**config.mk**
```make
export PLATFORM = ihp-sg13g2
export DESIGN_NAME = reg_file
export DESIGN_NICKNAME = d
export VERILOG_FILES = /design/src/rtl/riscv_pkg.sv /design/src/rtl/reg_file_clear_seq.sv /design/src/rtl/reg_file.sv
export SDC_FILE = /design/constraint.sdc
export NUM_CORES = 1
export LEC_CHECK = 0
export BUFFER_PORTS_ARGS = -buffer_cell sg13g2_buf_2
export CORE_ASPECT_RATIO = 1.25
export CORE_MARGIN = 20
export CORE_UTILIZATION = 50
export CTS_BUF_LIST = sg13g2_buf_4
export CTS_CLUSTER_DIAMETER = 50
export CTS_CLUSTER_SIZE = 6
export DETAILED_ROUTE_END_ITERATION = 7
export PLACE_DENSITY_LB_ADDON = 0.15
export SLEW_MARGIN = 10
export SYNTH_ARGS = -nofsm -noshare
export SYNTH_HDL_FRONTEND = slang
export SYNTH_SLANG_ARGS = --single-unit
```
**constraint.sdc**
```tcl
create_clock -name clk -period 1.2 [get_ports clk]
set_input_delay 0.06 -clock clk [delete_from_list [all_inputs] [get_ports clk]]
set_output_delay 0.06 -clock clk [all_outputs]
set_load 0.02 [all_outputs]
```
**src/rtl/riscv_pkg.sv**
```systemverilog
// Shared RV32 definitions: data width, register-select width and the
// register-file clear/ready state encoding.
package riscv_pkg;
  localparam int XLEN           = 32;
  localparam int REG_SELECT_LEN = 5;

  typedef logic [REG_SELECT_LEN-1:0] reg_sel_t;
  typedef logic [XLEN-1:0]           word_t;

  typedef enum logic {RF_CLEAR, RF_READY} rf_state_t;
endpackage

```
**src/rtl/reg_file_clear_seq.sv**
```systemverilog
// Post-reset clear sequencer: walks x1..x(NREGS-1) issuing zero writes,
// then parks in RF_READY until the next reset.
module reg_file_clear_seq
  import riscv_pkg::*;
#(
  parameter int NREGS = 32
) (
  input  logic     clk,
  input  logic     rst_n,
  output logic     clr_we,
  output reg_sel_t clr_idx,
  output logic     ready
);
  rf_state_t state, state_nxt;
  reg_sel_t  idx_nxt;

  always_ff @(posedge clk or negedge rst_n) begin
    if (!rst_n) begin
      state   <= RF_CLEAR;
      clr_idx <= reg_sel_t'(1);
    end else begin
      state   <= state_nxt;
      clr_idx <= idx_nxt;
    end
  end

  always_comb begin
    state_nxt = state;
    idx_nxt   = clr_idx;
    clr_we    = 1'b0;
    if (state == RF_CLEAR) begin
      clr_we  = 1'b1;
      idx_nxt = clr_idx + 1'b1;
      if (clr_idx == reg_sel_t'(NREGS - 1)) state_nxt = RF_READY;
    end
  end

  // Derived from state so it drops asynchronously with rst_n.
  assign ready = (state == RF_READY);
endmodule

```
**src/rtl/reg_file.sv**
```systemverilog
// RV32 integer register file: 2 combinational read ports, 1 write port,
// x0 hardwired to zero. Optional REG_FILE_BYPASS_EN adds write-to-read bypass.
module reg_file
  import riscv_pkg::*;
#(
  parameter int NREGS = 32  // must equal 2**REG_SELECT_LEN
) (
  input  logic                      clk,
  input  logic                      rst_n,
  input  logic [REG_SELECT_LEN-1:0] rd_sel_1,
  output logic [XLEN-1:0]           rd_data_1,
  input  logic [REG_SELECT_LEN-1:0] rd_sel_2,
  output logic [XLEN-1:0]           rd_data_2,
  input  logic                      wr_en,
  input  logic [REG_SELECT_LEN-1:0] wr_sel,
  input  logic [XLEN-1:0]           wr_data,
  output logic                      ready,
  output logic                      wr_drop
);
  logic     clr_we;
  reg_sel_t clr_idx;
  logic     wr_acc;
  word_t    mem [NREGS];
  reg_sel_t rsel [2];
  word_t    rdat [2];

  reg_file_clear_seq #(.NREGS(NREGS)) u_clr (
    .clk     (clk),
    .rst_n   (rst_n),
    .clr_we  (clr_we),
    .clr_idx (clr_idx),
    .ready   (ready)
  );

  assign wr_acc = ready && wr_en && (wr_sel != '0);

  // Unreset RAM-style storage; entry 0 is never written nor read.
  always_ff @(posedge clk) begin
    if (clr_we)      mem[clr_idx] <= '0;
    else if (wr_acc) mem[wr_sel]  <= wr_data;
  end

  always_ff @(posedge clk or negedge rst_n) begin
    if (!rst_n) wr_drop <= 1'b0;
    else        wr_drop <= wr_en && !ready;
  end

  assign rsel[0] = rd_sel_1;
  assign rsel[1] = rd_sel_2;

  for (genvar p = 0; p < 2; p++) begin : g_rd
    word_t arr;
    assign arr = (rsel[p] == '0) ? '0 : mem[rsel[p]];
`ifdef REG_FILE_BYPASS_EN
    assign rdat[p] = !ready ? '0 :
                     (wr_acc && (wr_sel == rsel[p])) ? wr_data : arr;
`else
    assign rdat[p] = ready ? arr : '0;
`endif
  end

  assign rd_data_1 = rdat[0];
  assign rd_data_2 = rdat[1];
endmodule

```
# [Word level (Yosys, flattened, before mapping)]
# Memory sizes are Yosys's and may differ from the RTL's.
# Cells that the tools add are included.
[totals] ff_bits=7 mem_bits_rw=1024 in_bits=50 out_inout_bits=66 wordCells=27 mem_count=1
[mem_list] name="mem" depth=32 word_bits=32 rd=2 rd_ports_with_merged_regs=0 wr=1 line_no="reg_file.sv:23" source="word_t mem [NREGS];"
[classes] add_sub_neg=1 eq_ne=1 mux=13 n_reduce_logical=8
[op_table] cell="32-bit 2-to-1 mux" n=5
[op_table] cell="32-bit OR reduction" n=1
[op_table] cell="5-bit zero test" n=2
[op_table] cell="1-bit 2-to-1 mux" n=7
[op_table] cell="5-bit by 1-bit adder with 5-bit output (second input constant)" n=1
[op_table] cell="5-bit == test (second input constant)" n=1
[op_table] cell="5-bit 2-to-1 mux" n=1
[op_table] cell="5-bit nonzero test" n=1
[op_table] cell="1-bit logical AND" n=3
[op_table] cell="1-bit zero test" n=1

# [Logic depth before layout (Yosys ltp)]
# Gate-level depths: netlist of the first run.
[logic_depth] ltp_word=7 mapped_depth=11 depth_no_buf=5

# [Cells and area by module]
# From an unflattened synthesis of the first run, not the netlist that was laid out.
[unflattened] hier_cells=3951 area_unflattened_um2=102282.0
[modules_own_cells] mod="reg_file" instances=1 cells_each=3931 area_each_um2=101837.4 seq_area_each_um2=50213.5
[modules_own_cells] mod="reg_file_clear_seq" instances=1 cells_each=20 area_each_um2=444.5 seq_area_each_um2=293.9

# [Least setup slack after synthesis of the first run]
# No wires, ideal clock.
[synth_path] kind="reg2reg" from="reg u_clr.state, in the netlist u_clr.ready" to="mem mem[19][12] (netlist bit)" setup_ns=0.118 arrival_time_ns=1.320 required_time_ns=1.082 setup_slack_ns=-0.238 stages_incl_launch_ff=12 n_path_buf=6 synth_period_minus_slack_ns=1.438 path_cell_list="dfrbpq_1 > buf_4 > and2_1 > buf_4 > mux2_1 > buf_1 > a221oi_1 > buf_2 > nand2_1 > buf_4 > buf_8 > mux2_1"
[synth_via] elab_chain_len=7 elab_cells_between_ends=10 classes_between="7 x mux; 3 x reduce/logical"
[synth_rtl] element="start, declared" line_no="reg_file_clear_seq.sv:14" source="rf_state_t state, state_nxt;"
[synth_rtl] element="start signal, assigned" line_no="reg_file_clear_seq.sv:22" source="state <= state_nxt;"
[synth_rtl] element="1-bit logical AND (2 in a row)" line_no="reg_file.sv:35" source="assign wr_acc = ready && wr_en && (wr_sel != '0);"
[synth_rtl] element="1-bit 2-to-1 mux" line_no="reg_file.sv:40" source="else if (wr_acc) mem[wr_sel] <= wr_data;"
[synth_rtl] element="1-bit 2-to-1 mux" line_no="reg_file.sv:39" source="if (clr_we) mem[clr_idx] <= '0;"
[synth_rtl] element="1-bit 2-to-1 mux (not written as such)" line_no="reg_file.sv:40"
[synth_rtl] element="32-bit OR reduction (no source line)"
[synth_rtl] element="32-bit 2-to-1 mux (no source line), or another cell as far along"
[synth_rtl] element="end, declared" line_no="reg_file.sv:23"
# Several ways; a longest one is shown, not always the timed one.

==> results.ini, run 1 <==
[status]
outcome = finished with violations
violations = fanout limit, setup timing

[setup_path]
cp-end-kind = output pin
path_max_fanout = 3
critPathKind = reg -> out
cp-start-kind = register
cp_data_arrival_time_ps = 1990
path_cells = mux4_1, a22oi_1, a221oi_1, buf_4, buf_8
crit_required_ps = 1140
max_stage_delay_ps = 420
cp_slowest_cell = a221oi_1

[power]
p_total_w = 0.0734
p_leak_nw = 5590
power_density_nw_per_um2 = 547
peakVddDrop_mv = 14.7

[place]
port_buffers = 115
post-place-ws_ps = -612
dp_hpwl_um = 204000
gp_congestion = 0.497

[yosys]
synth_area_um2 = 104000
yosysSeqAreaShare_pct = 48.8
synthCells = 4013
ys_ff_latch = 1031
synth_area_per_cell_um2 = 25.8
synth_cell_types = 33
ys_warn_count = 1

[finish]
drive_above_1_share_pct = 22.1
n_antenna_cell = 0
syn2layout_area_growth_pct = 29.6
ff_latch_area_um2 = 50600
multi_input_area_um2 = 45600
fin_nets = 6231
fill_cells = 8985

[sta]
worstMarginPinSlew_ps = 456
setup_tns_ps = -354620
setup_violations = 1089
max_slew_margin_pct = 81.8
drv_fanout = 1
final-max-slew-violation-count = 0
hold_viol = 0
hold_slack_ps = 125
rsz0062_at_grt = true
fmax_mhz = 488
finalCritPeriodShare_pct = 171
fin_worst_skew_ps = 27.2
final.min_clock_period_ps = 2050
fin_ws_ps = -850

[floorplanning]
core-area_um2 = 204000
core.rowCount = 133
dieHeight_um = 549
io_pins = 116
dieArea_um2 = 245000
tap_cells = 0
dieWidth_um = 447
start_util_pct = 50.6

[clocking]
clock_latency_ps = 690
clk_pin_slew_worst_paths_ps = 50
cts_buffers = 233
tritoncts = built
cts_root_buffer = buf_4
h-tree-depth = 5
cts.sinks = 1031
cts_buffer_depth = 4

[min_path]
hold_path_class = in -> reg

[routing]
wl_metal4_um = 8540
drc_errors = 0
drt-metal2-wl_um = 138000
wl_metal3_um = 122000
routedWlPerCell_um = 43.1
viasPerCell = 6.49
postRouteAntennaNets = 0
vias = 40400
first_pass_iters = 5
totalWireLength_um = 269000
first_iter_violations = 2531

[run]
max_cap_viol_count = 0

[global_routing]
grt_pass1_wl_um = 374000
grt_overflow = 0
grt_start_max_net_pins = 17
antenna_found_initial = 2
grt_pass1_vias = 41600
grt_use_total_pct = 13.8

-- cell type report --
type,instances,share of cell area [%]
clock inverter,46,0.229
sequential,1031,37.7
multi-input combinational,2448,34.0
tie,1024,5.54
inverter,4,0.0162
timing repair buffer,1439,19.9
clock buffer,241,2.61
-- routing by layer --
layer,track usage [%],share of wire (%),vias up
Metal5,0,0.015,-
Metal2,32.9,51,19400
Metal4,0.240,3.2,11
Metal1,-,-,19900
Metal3,22.9,46,1114
-- cells by family after synthesis --
logic type / Yosys count / share of synthesized area, %
mux: 1567 / 34.9
flops: 1031 / 48.8
compound gates: 558 / 6.05
buf+inv: 533 / 7.36
simple gates: 318 / 2.83
xor+xnor: 5 / 0.0701
other cells: 1 / 0.00701
-- where the power goes --
group          total (W)  switching [W]  internal [W]
clock             0.0165        0.00894       0.00755
combinational    0.00822        0.00345       0.00476
sequential        0.0487       0.000656        0.0480
-- registers in the layout (all words and copies together), names as in the netlist --
signal	cells
u_clr.clr_idx	5
wr_drop	1
u_clr.ready	1
mem	1024
-- cell usage in the layout (no fill, tap or decap), drive strengths merged, types with 2 or more instances in the layout --
cell         synthesis  routed
a221oi             171     171
dfrbpq            1031    1031
nand4                6       6
a21o                26      26
xnor2                5       5
nor2b              153     153
inv                  4      50
nor3                18      18
nor2                14      14
mux2              1182    1182
nor4                 2       2
tiehi                1    1024
and2                45      45
o21ai              108     108
nand3                4       4
nand2b              14      14
dlygate4sd3          0      52
and3                 2       2
nand2               55      55
mux4               385     385
buf                529    1628
or2                  3       3
a22oi               97      97
a21oi              156     156
-- timing repair --
action                                 in CTS  in global routing
setup endpoints to repair                1089               1089
resized for setup                         323                190
hold buffers                               39                 13
setup buffers                              77                 75
endpoints found under the hold margin    1000                 23
pin swaps                                  45                 33
cloned                                      0                  0
-- final timing paths --
kind	startpoint	endpoint	slack, ps	cells past startpoint
setup reg to reg	u_clr.ready	mem[5][15]	-420	12
min in group asynchronous	rst_n	u_clr.ready	420	3
max in group asynchronous	rst_n	u_clr.clr_idx[1]	750	3
hold / removal	wr_data[13]	mem[18][13]	130	5
hold reg to reg	mem[0][9]	mem[0][9]	290	1
setup / recovery	mem[29][4]	rd_data_1[4]	-850	5
-- synthesized netlist by cell type --
cell type	count	share of area [%]
inv_1	4	0.021
buf_1	91	0.64
nand3_1	4	0.035
buf_4	130	1.8
nor2_1	13	0.091
a21oi_2	1	0.014
nor3_1	5	0.044
nand2b_1	14	0.12
dfrbpq_1	1031	49
buf_2	190	1.7
a221oi_1	171	2.4
nand2_2	10	0.11
buf_8	93	2.1
mux2_1	1182	21
nand4_1	6	0.063
a21oi_1	155	1.4
mux4_1	385	14
nor3_2	13	0.21
nand2_1	45	0.32
and3_1	2	0.025
buf_16	25	1.1
nor2b_1	153	1.3
and2_1	45	0.39
and4_1	1	0.014
or4_1	1	0.014
a22oi_1	97	1.0
or2_1	3	0.026
a21o_1	26	0.32
xnor2_1	5	0.070
nor2_2	1	0.011
o21ai_1	108	0.95
tiehi	1	0.0070
nor4_1	2	0.021
-- worst max-delay path: cells and delay by family (launching register included) --
family / cells / cell delay, ps
compound gates: 2 / 550
buf+inv: 2 / 340
flops: 1 / 210
mux: 1 / 200
-- stage by stage --
| step | utilization, % | cell area (um2) | std cells |
|---|---|---|---|
| after global placement | 60.3 | 123000 | 5763 |
| after global routing | 65.6 | 134000 | 6233 |
| after floorplan | - | 112000 | 5036 |
| after CTS | 64.5 | 132000 | 6167 |
| final | 65.6 | 134000 | 6233 |
| after detailed placement | 60.3 | 123000 | 5766 |
(Power assumes the default switching activity.)
==> run 2, diff against run 1 <==
==> constraint.sdc (replaced) <==
create_clock -name clk -period 2.4 [get_ports clk]
set_input_delay 0.12 -clock clk [delete_from_list [all_inputs] [get_ports clk]]
set_output_delay 0.12 -clock clk [all_outputs]
set_load 0.02 [all_outputs]
==> run 2 against run 1 <==
  * The flow finishes with violations (fanout limit)
  * First-iteration DRC count decreased by 8.2%
  * Register-to-register slack improved by 600 ps
  * Flip-flop and latch count unchanged
  * Hold slack improved by 18 ps
  * Sequential share of layout area increased by 6.1 points
  * Critical path depth increased by 4
  * Worst setup slack improved by 990 ps
  * Total power decreased by 51%
  * Critical path type is now in -> out
  * Critical endpoint is now rd_data_2[17]
  * Largest cell class unchanged
==> results.ini, run 2 (synthesized netlist as in run 1, its figures left out) <==
[status]
outcome = finished with violations
violations = fanout limit

[setup_path]
regToRegStartpoint = u_clr.ready
cp-end-kind = output pin
path_cells = buf_2, buf_4, buf_1, and2_1, a21o_1, a221oi_1, a221oi_1, buf_1, buf_2
path_delay_family = buffers and inverters
max_stage_delay_ps = 410  ; about the same
crit_required_ps = 2280  ; +1140 ps
cp_slowest_cell = and2_1
cp-start-kind = input port
critPathKind = in -> out
rr_worst_depth = 7  ; -5
cp_data_arrival_time_ps = 2140  ; +150 ps
crit_start = rd_sel_2[1]
path_max_fanout = 7  ; +4
critical_path_buf_inv_count = 5  ; +3
r2r_slack_ps = 180  ; +600 ps
r2r_end = mem[11][1]

[sta]
final.min_clock_period_ps = 2260
worstMarginPinSlew_ps = 838  ; +382 ps
fmax_mhz = 442
drv_fanout = 1  ; unchanged
max_slew_margin_pct = 66.6  ; -15 points
final-max-slew-violation-count = 0  ; unchanged
hold_slack_ps = 143  ; +18.3 ps
finalCritPeriodShare_pct = 94.2
setup_violations = 0  ; -100%
setup_tns_ps = 0  ; +354620 ps
hold_viol = 0  ; unchanged
fin_worst_skew_ps = 20.3  ; -6.82 ps

[clocking]
cts_buffers = 230  ; -1.3%
cts_root_buffer = buf_4
cts_buffer_depth = 4  ; unchanged
clk_pin_slew_worst_paths_ps = 50  ; about the same
tritoncts = built
h-tree-depth = 5  ; unchanged
clock_latency_ps = 690  ; about the same
cts.sinks = 1031  ; unchanged

[finish]
final_common_cell = mux2_1
drive_above_1_share_pct = 11.3  ; -11 points
syn2layout_area_growth_pct = 11.3
largest_reg_flops = 1024  ; unchanged
n_antenna_cell = 0  ; unchanged
fin_nets = 5690  ; -8.7%
layout_common_cells = mux2_1, dfrbpq_1, tiehi, buf_1, mux4_1
fin_cells = 5685  ; -8.8%
reg_top3 = mem: 1024 flops, u_clr.clr_idx: 5 flops
regMostFlops = mem
post-route-util_pct = 56.4  ; -9.3 points

[power]
peakVddDrop_mv = 4.43  ; -70%
p_seq_share_pct = 68.1  ; +1.8 points
pwr-share-comb_pct = 9.0  ; -2.2 points
p_total_w = 0.0357  ; -51%
clock_power_share_pct = 22.8  ; +0.3 points
switchingPower_w = 0.00631  ; -52%
p_leak_nw = 6210  ; +11%
p_sw_share_pct = 17.6  ; -0.13 points
power_density_nw_per_um2 = 310  ; -43%
p_int_w = 0.0294  ; -51%

[global_routing]
grt_start_max_net_pins = 17  ; unchanged
grt_use_total_pct = 13.6  ; -0.23 points
grt_pass1_wl_um = 366000  ; -2.3%
grt_pass1_vias = 39900  ; -4.1%
antenna_found_initial = 2  ; unchanged
grt_overflow = 0  ; unchanged

[routing]
first_pass_iters = 5  ; unchanged
drc_errors = 0  ; unchanged
viasPerCell = 6.78  ; +4.5%
vias = 38500  ; -4.7%
first_iter_violations = 2323  ; -8.2%
routedWlPerCell_um = 46.3  ; +7.4%
totalWireLength_um = 263000  ; -2.0%
postRouteAntennaNets = 0  ; unchanged

[floorplanning]
dieArea_um2 = 245000  ; unchanged
dieHeight_um = 549  ; unchanged
core.rowCount = 133  ; unchanged
start_util_pct = 50.6  ; unchanged
tap_cells = 0  ; unchanged
dieWidth_um = 447  ; unchanged
core-area_um2 = 204000  ; unchanged
io_pins = 116  ; unchanged

[min_path]
hold_path_class = in -> reg
min_delay_worst_endpoint = mem[21][12]
worstHoldStart = wr_sel[4]
whs_path_depth = 6  ; +1

[place]
place_inst = 5363  ; -7.0%
port_buffers = 115  ; unchanged
gp_congestion = 0.502  ; +1.0%
dp_hpwl_um = 199000  ; -2.3%

[run]
max_cap_viol_count = 0  ; unchanged

==> run 2: worst max-delay path by stage <==
| stage | cells after the start | to | slack, ps |
|---|---|---|---|
| floorplan | 11 | mem[19][12] | 960 |
| global placement | 8 | rd_data_1[7] | 20 |
| detailed placement | 8 | rd_data_1[7] | 20 |
| CTS | 6 | rd_data_2[6] | 20 |
| global route | 8 | rd_data_1[12] | -20 |
| finish | 9 | rd_data_2[17] | 140 |
==> run 2: worst register-to-register path, stage delays in order, from the launching register on <==
cell	delay, ps
dfrbpq_1	240
nand2_1	210
buf_1	170
a21o_1	140
a221oi_1	300
nand2_2	550
buf_2	330
mux2_1	180
==> run 2: final cells by class <==
cell class	instances	area (um2)
Timing Repair Buffer	901	8170
Fill cell	10400	89200
Clock inverter	36	234
Sequential cell	1031	50500
Multi-Input combinational cell	2448	45400
Tie cell	1024	7430
Clock buffer	241	3500
Inverter	4	21.8
==> run 2: per-stage QoR <==
stage	setup WS [ps]	cell area [um2]
floorplan	962	111000
global placement	19.9	111000
detailed placement	23.4	111000
CTS	16.1	115000
global route	-18.1	115000
finish	139	115000
==> run 2: layer usage <==
metal	global-route usage (%)	routed length (um)	vias to the layer above
Metal5	0	166	-
Metal2	31.4	129000	18700
Metal3	23.2	125000	1085
Metal1	-	-	18800
Metal4	0.424	9440	18
==> run 2: repair_timing <==
action / 4_1_cts / 5_1_grt
setup buffers: 3 / 4
pin swaps: 0 / 1
hold buffers: 37 / 1
hold endpoints to repair: 661 / 5
setup endpoints to repair: 38 / 20
gates resized for setup: 1 / 6
==> run 2: power groups by stage <==
| stage | Sequential, W | Clock, W | Combinational [W] |
|---|---|---|---|
| final | 0.0243 | 0.00816 | 0.00323 |
| after global routing | 0.0244 | 0.00878 | 0.00342 |
| after CTS | 0.0243 | 0.00806 | 0.00317 |
| after detailed placement | 0.0247 | 0 | 0.00312 |
| after global placement | 0.0246 | 0 | 0.00311 |
| after floorplan | 0.0245 | 0 | 0.00240 |
==> run 3, diff against run 2 <==
--- a/config.mk
+++ b/config.mk
@@ -14,6 +14,7 @@
 export CTS_CLUSTER_SIZE = 6
 export DETAILED_ROUTE_END_ITERATION = 7
 export PLACE_DENSITY_LB_ADDON = 0.15
+export RECOVER_POWER = 25
 export SLEW_MARGIN = 10
 export SYNTH_ARGS = -nofsm -noshare
 export SYNTH_HDL_FRONTEND = slang
==> run 3 against run 2 <==
  * The run still ends with fanout limit unresolved
  * Register-to-register slack is essentially flat
  * Global-route usage is the same
  * Critical path type unchanged
  * Hold slack lost 0.78 ps
  * Die area is the same
  * Largest cell class unchanged
  * Total power is essentially flat
  * Utilization is essentially flat
  * Final cell count is essentially flat
  * Worst setup slack lost 1.1 ps
  * Clock skew shrank 3.8 ps
  * Combinational power is essentially flat
==> results.ini, run 3 (synthesized netlist as in run 1, its figures left out) <==
[status]
outcome = finished with violations
violations = fanout limit

[power]
pwr-share-comb_pct = 9.0  ; about the same
power_density_nw_per_um2 = 310  ; about the same
p_seq_share_pct = 68.1  ; about the same
p_sw_share_pct = 17.7  ; about the same
p_int_w = 0.0294  ; about the same
switchingPower_w = 0.00631  ; +0.10%
clock_power_share_pct = 22.9  ; about the same
p_leak_nw = 6210  ; about the same
peakVddDrop_mv = 4.46  ; +0.65%

[finish]
final_common_cell = mux2_1
reg_top3 = mem: 1024 flops, u_clr.clr_idx: 5 flops
drive_above_1_share_pct = 11.3  ; unchanged
largest_reg_flops = 1024  ; unchanged
multi_input_area_um2 = 45400  ; unchanged
post-route-cell-area_um2 = 115000  ; about the same
syn2layout_area_growth_pct = 11.3  ; about the same
post-route-util_pct = 56.4  ; about the same
ff_latch_area_um2 = 50500  ; unchanged
layout_common_cells = mux2_1, dfrbpq_1, tiehi, buf_1, mux4_1
regMostFlops = mem
fin_nets = 5690  ; unchanged
fill_cells = 10400  ; +0.019%

[floorplanning]
core-area_um2 = 204000  ; unchanged
tap_cells = 0  ; unchanged
dieArea_um2 = 245000  ; unchanged
dieHeight_um = 549  ; unchanged
dieWidth_um = 447  ; unchanged
core.rowCount = 133  ; unchanged
start_util_pct = 50.6  ; unchanged
io_pins = 116  ; unchanged

[sta]
max_slew_margin_pct = 66.0  ; -0.63 points
hold_viol = 0  ; unchanged
drv_fanout = 1  ; unchanged
final-max-slew-violation-count = 0  ; unchanged
worstMarginPinSlew_ps = 853  ; +15.7 ps
finalCritPeriodShare_pct = 94.3  ; about the same
setup_violations = 0  ; unchanged
fin_worst_skew_ps = 16.5  ; -3.79 ps
final.min_clock_period_ps = 2260  ; +1.05 ps
fmax_mhz = 442  ; about the same

[clocking]
cts_buffers = 230  ; unchanged
cts_buffer_depth = 4  ; unchanged
cts_root_buffer = buf_4
tritoncts = built
h-tree-depth = 5  ; unchanged
clock_latency_ps = 690  ; about the same
clk_pin_slew_worst_paths_ps = 50  ; about the same
cts.sinks = 1031  ; unchanged

[place]
gp_congestion = 0.502  ; unchanged
dp_hpwl_um = 199000  ; unchanged
port_buffers = 115  ; unchanged
place_area_um2 = 111000  ; unchanged

[min_path]
hold_path_class = in -> reg

[routing]
postRouteAntennaNets = 0  ; unchanged
wl_metal3_um = 125000  ; about the same
viasPerCell = 6.77  ; -0.12%
wl_metal4_um = 9230  ; -2.3%
drc_errors = 0  ; unchanged
totalWireLength_um = 263000  ; about the same
first_pass_iters = 5  ; unchanged
vias = 38500  ; -0.099%
routedWlPerCell_um = 46.3  ; about the same
drt-metal2-wl_um = 129000  ; +0.33%
first_iter_violations = 2486  ; +7.0%

[global_routing]
grt_use_total_pct = 13.6  ; unchanged
grt_start_max_net_pins = 17  ; unchanged
grt_pass1_wl_um = 366000  ; unchanged
antenna_found_initial = 2  ; unchanged
grt_pass1_vias = 39900  ; unchanged
grt_overflow = 0  ; unchanged

[setup_path]
crit_required_ps = 2280  ; about the same
path_max_fanout = 8  ; +1
cp_data_arrival_time_ps = 2140  ; about the same
cp-end-kind = output pin
cp-start-kind = input port
critPathKind = in -> out

[run]
max_cap_viol_count = 0  ; unchanged

[run 3: cell types whose count changed in the layout (fill, tap and decap cells not counted)]
cell and delta:
antennanp +1
[run 3: per-layer routing]
metal | global-route usage, % | up-vias | share of wire (%)
Metal5 | 0 | - | 0.043
Metal4 | 0.424 | 16 | 3.5
Metal3 | 23.2 | 1055 | 47
Metal2 | 31.4 | 18700 | 49
Metal1 | - | 18800 | -
[run 3: stage by stage]
step	instances	total power [W]	setup slack [ps]	hold WS (ps)	setup TNS, ps
2_1_floorplan	5036	0.0269	962	217	0
3_3_place_gp	5362	0.0277	19.9	276	0
5_1_grt	5686	0.0366	-18.1	29.1	-52.0
3_5_place_dp	5363	0.0278	23.4	278	0
6_report	5686	0.0357	138	143	0
4_1_cts	5680	0.0356	16.1	5.33	0
[run 3: path summary, 6_finish.rpt]
check	start	end	slack (ps)	depth (start not counted)
setup / recovery	rd_sel_2[3]	rd_data_2[17]	140	9
hold / removal	wr_sel[4]	mem[21][12]	140	6
setup reg to reg	u_clr.ready	mem[11][1]	180	7
hold reg to reg	mem[0][9]	mem[0][9]	290	1
max in group asynchronous	rst_n	u_clr.ready	1880	3
min in group asynchronous	rst_n	u_clr.clr_idx[4]	500	3
[run 3: layout make-up]
class	instances	area share [%]
flip-flops and latches	1031	43.8
multi-input cells	2448	39.4
repair buffers	901	7.09
tie cells	1024	6.45
clock buffers	241	3.04
clock inverters	36	0.203
inverters	4	0.0189
diodes	1	0.00472
[run 3: repair_timing]
item                                    in CTS  in global routing
setup buffers                                3                  4
pin swaps                                    0                  1
endpoints found under the setup margin      38                 20
endpoints found under the hold margin      661                  5
hold buffers                                37                  1
gates resized for setup                      1                  6
[run 3: power groups by stage]
| stage | logic [W] | registers, W | clock network, W |
|---|---|---|---|
| floorplan | 0.00240 | 0.0245 | 0 |
| global placement | 0.00311 | 0.0246 | 0 |
| detailed placement | 0.00312 | 0.0247 | 0 |
| CTS | 0.00317 | 0.0243 | 0.00806 |
| global route | 0.00342 | 0.0244 | 0.00878 |
| finish | 0.00323 | 0.0243 | 0.00817 |
[run 3: worst max-delay path, stage by stage]
cell      delay (ps)
buf_2            110
buf_1            360
nor2b_1          200
buf_1            270
buf_1            270
a22oi_1          130
a221oi_1         390
buf_1            150
buf_2            120
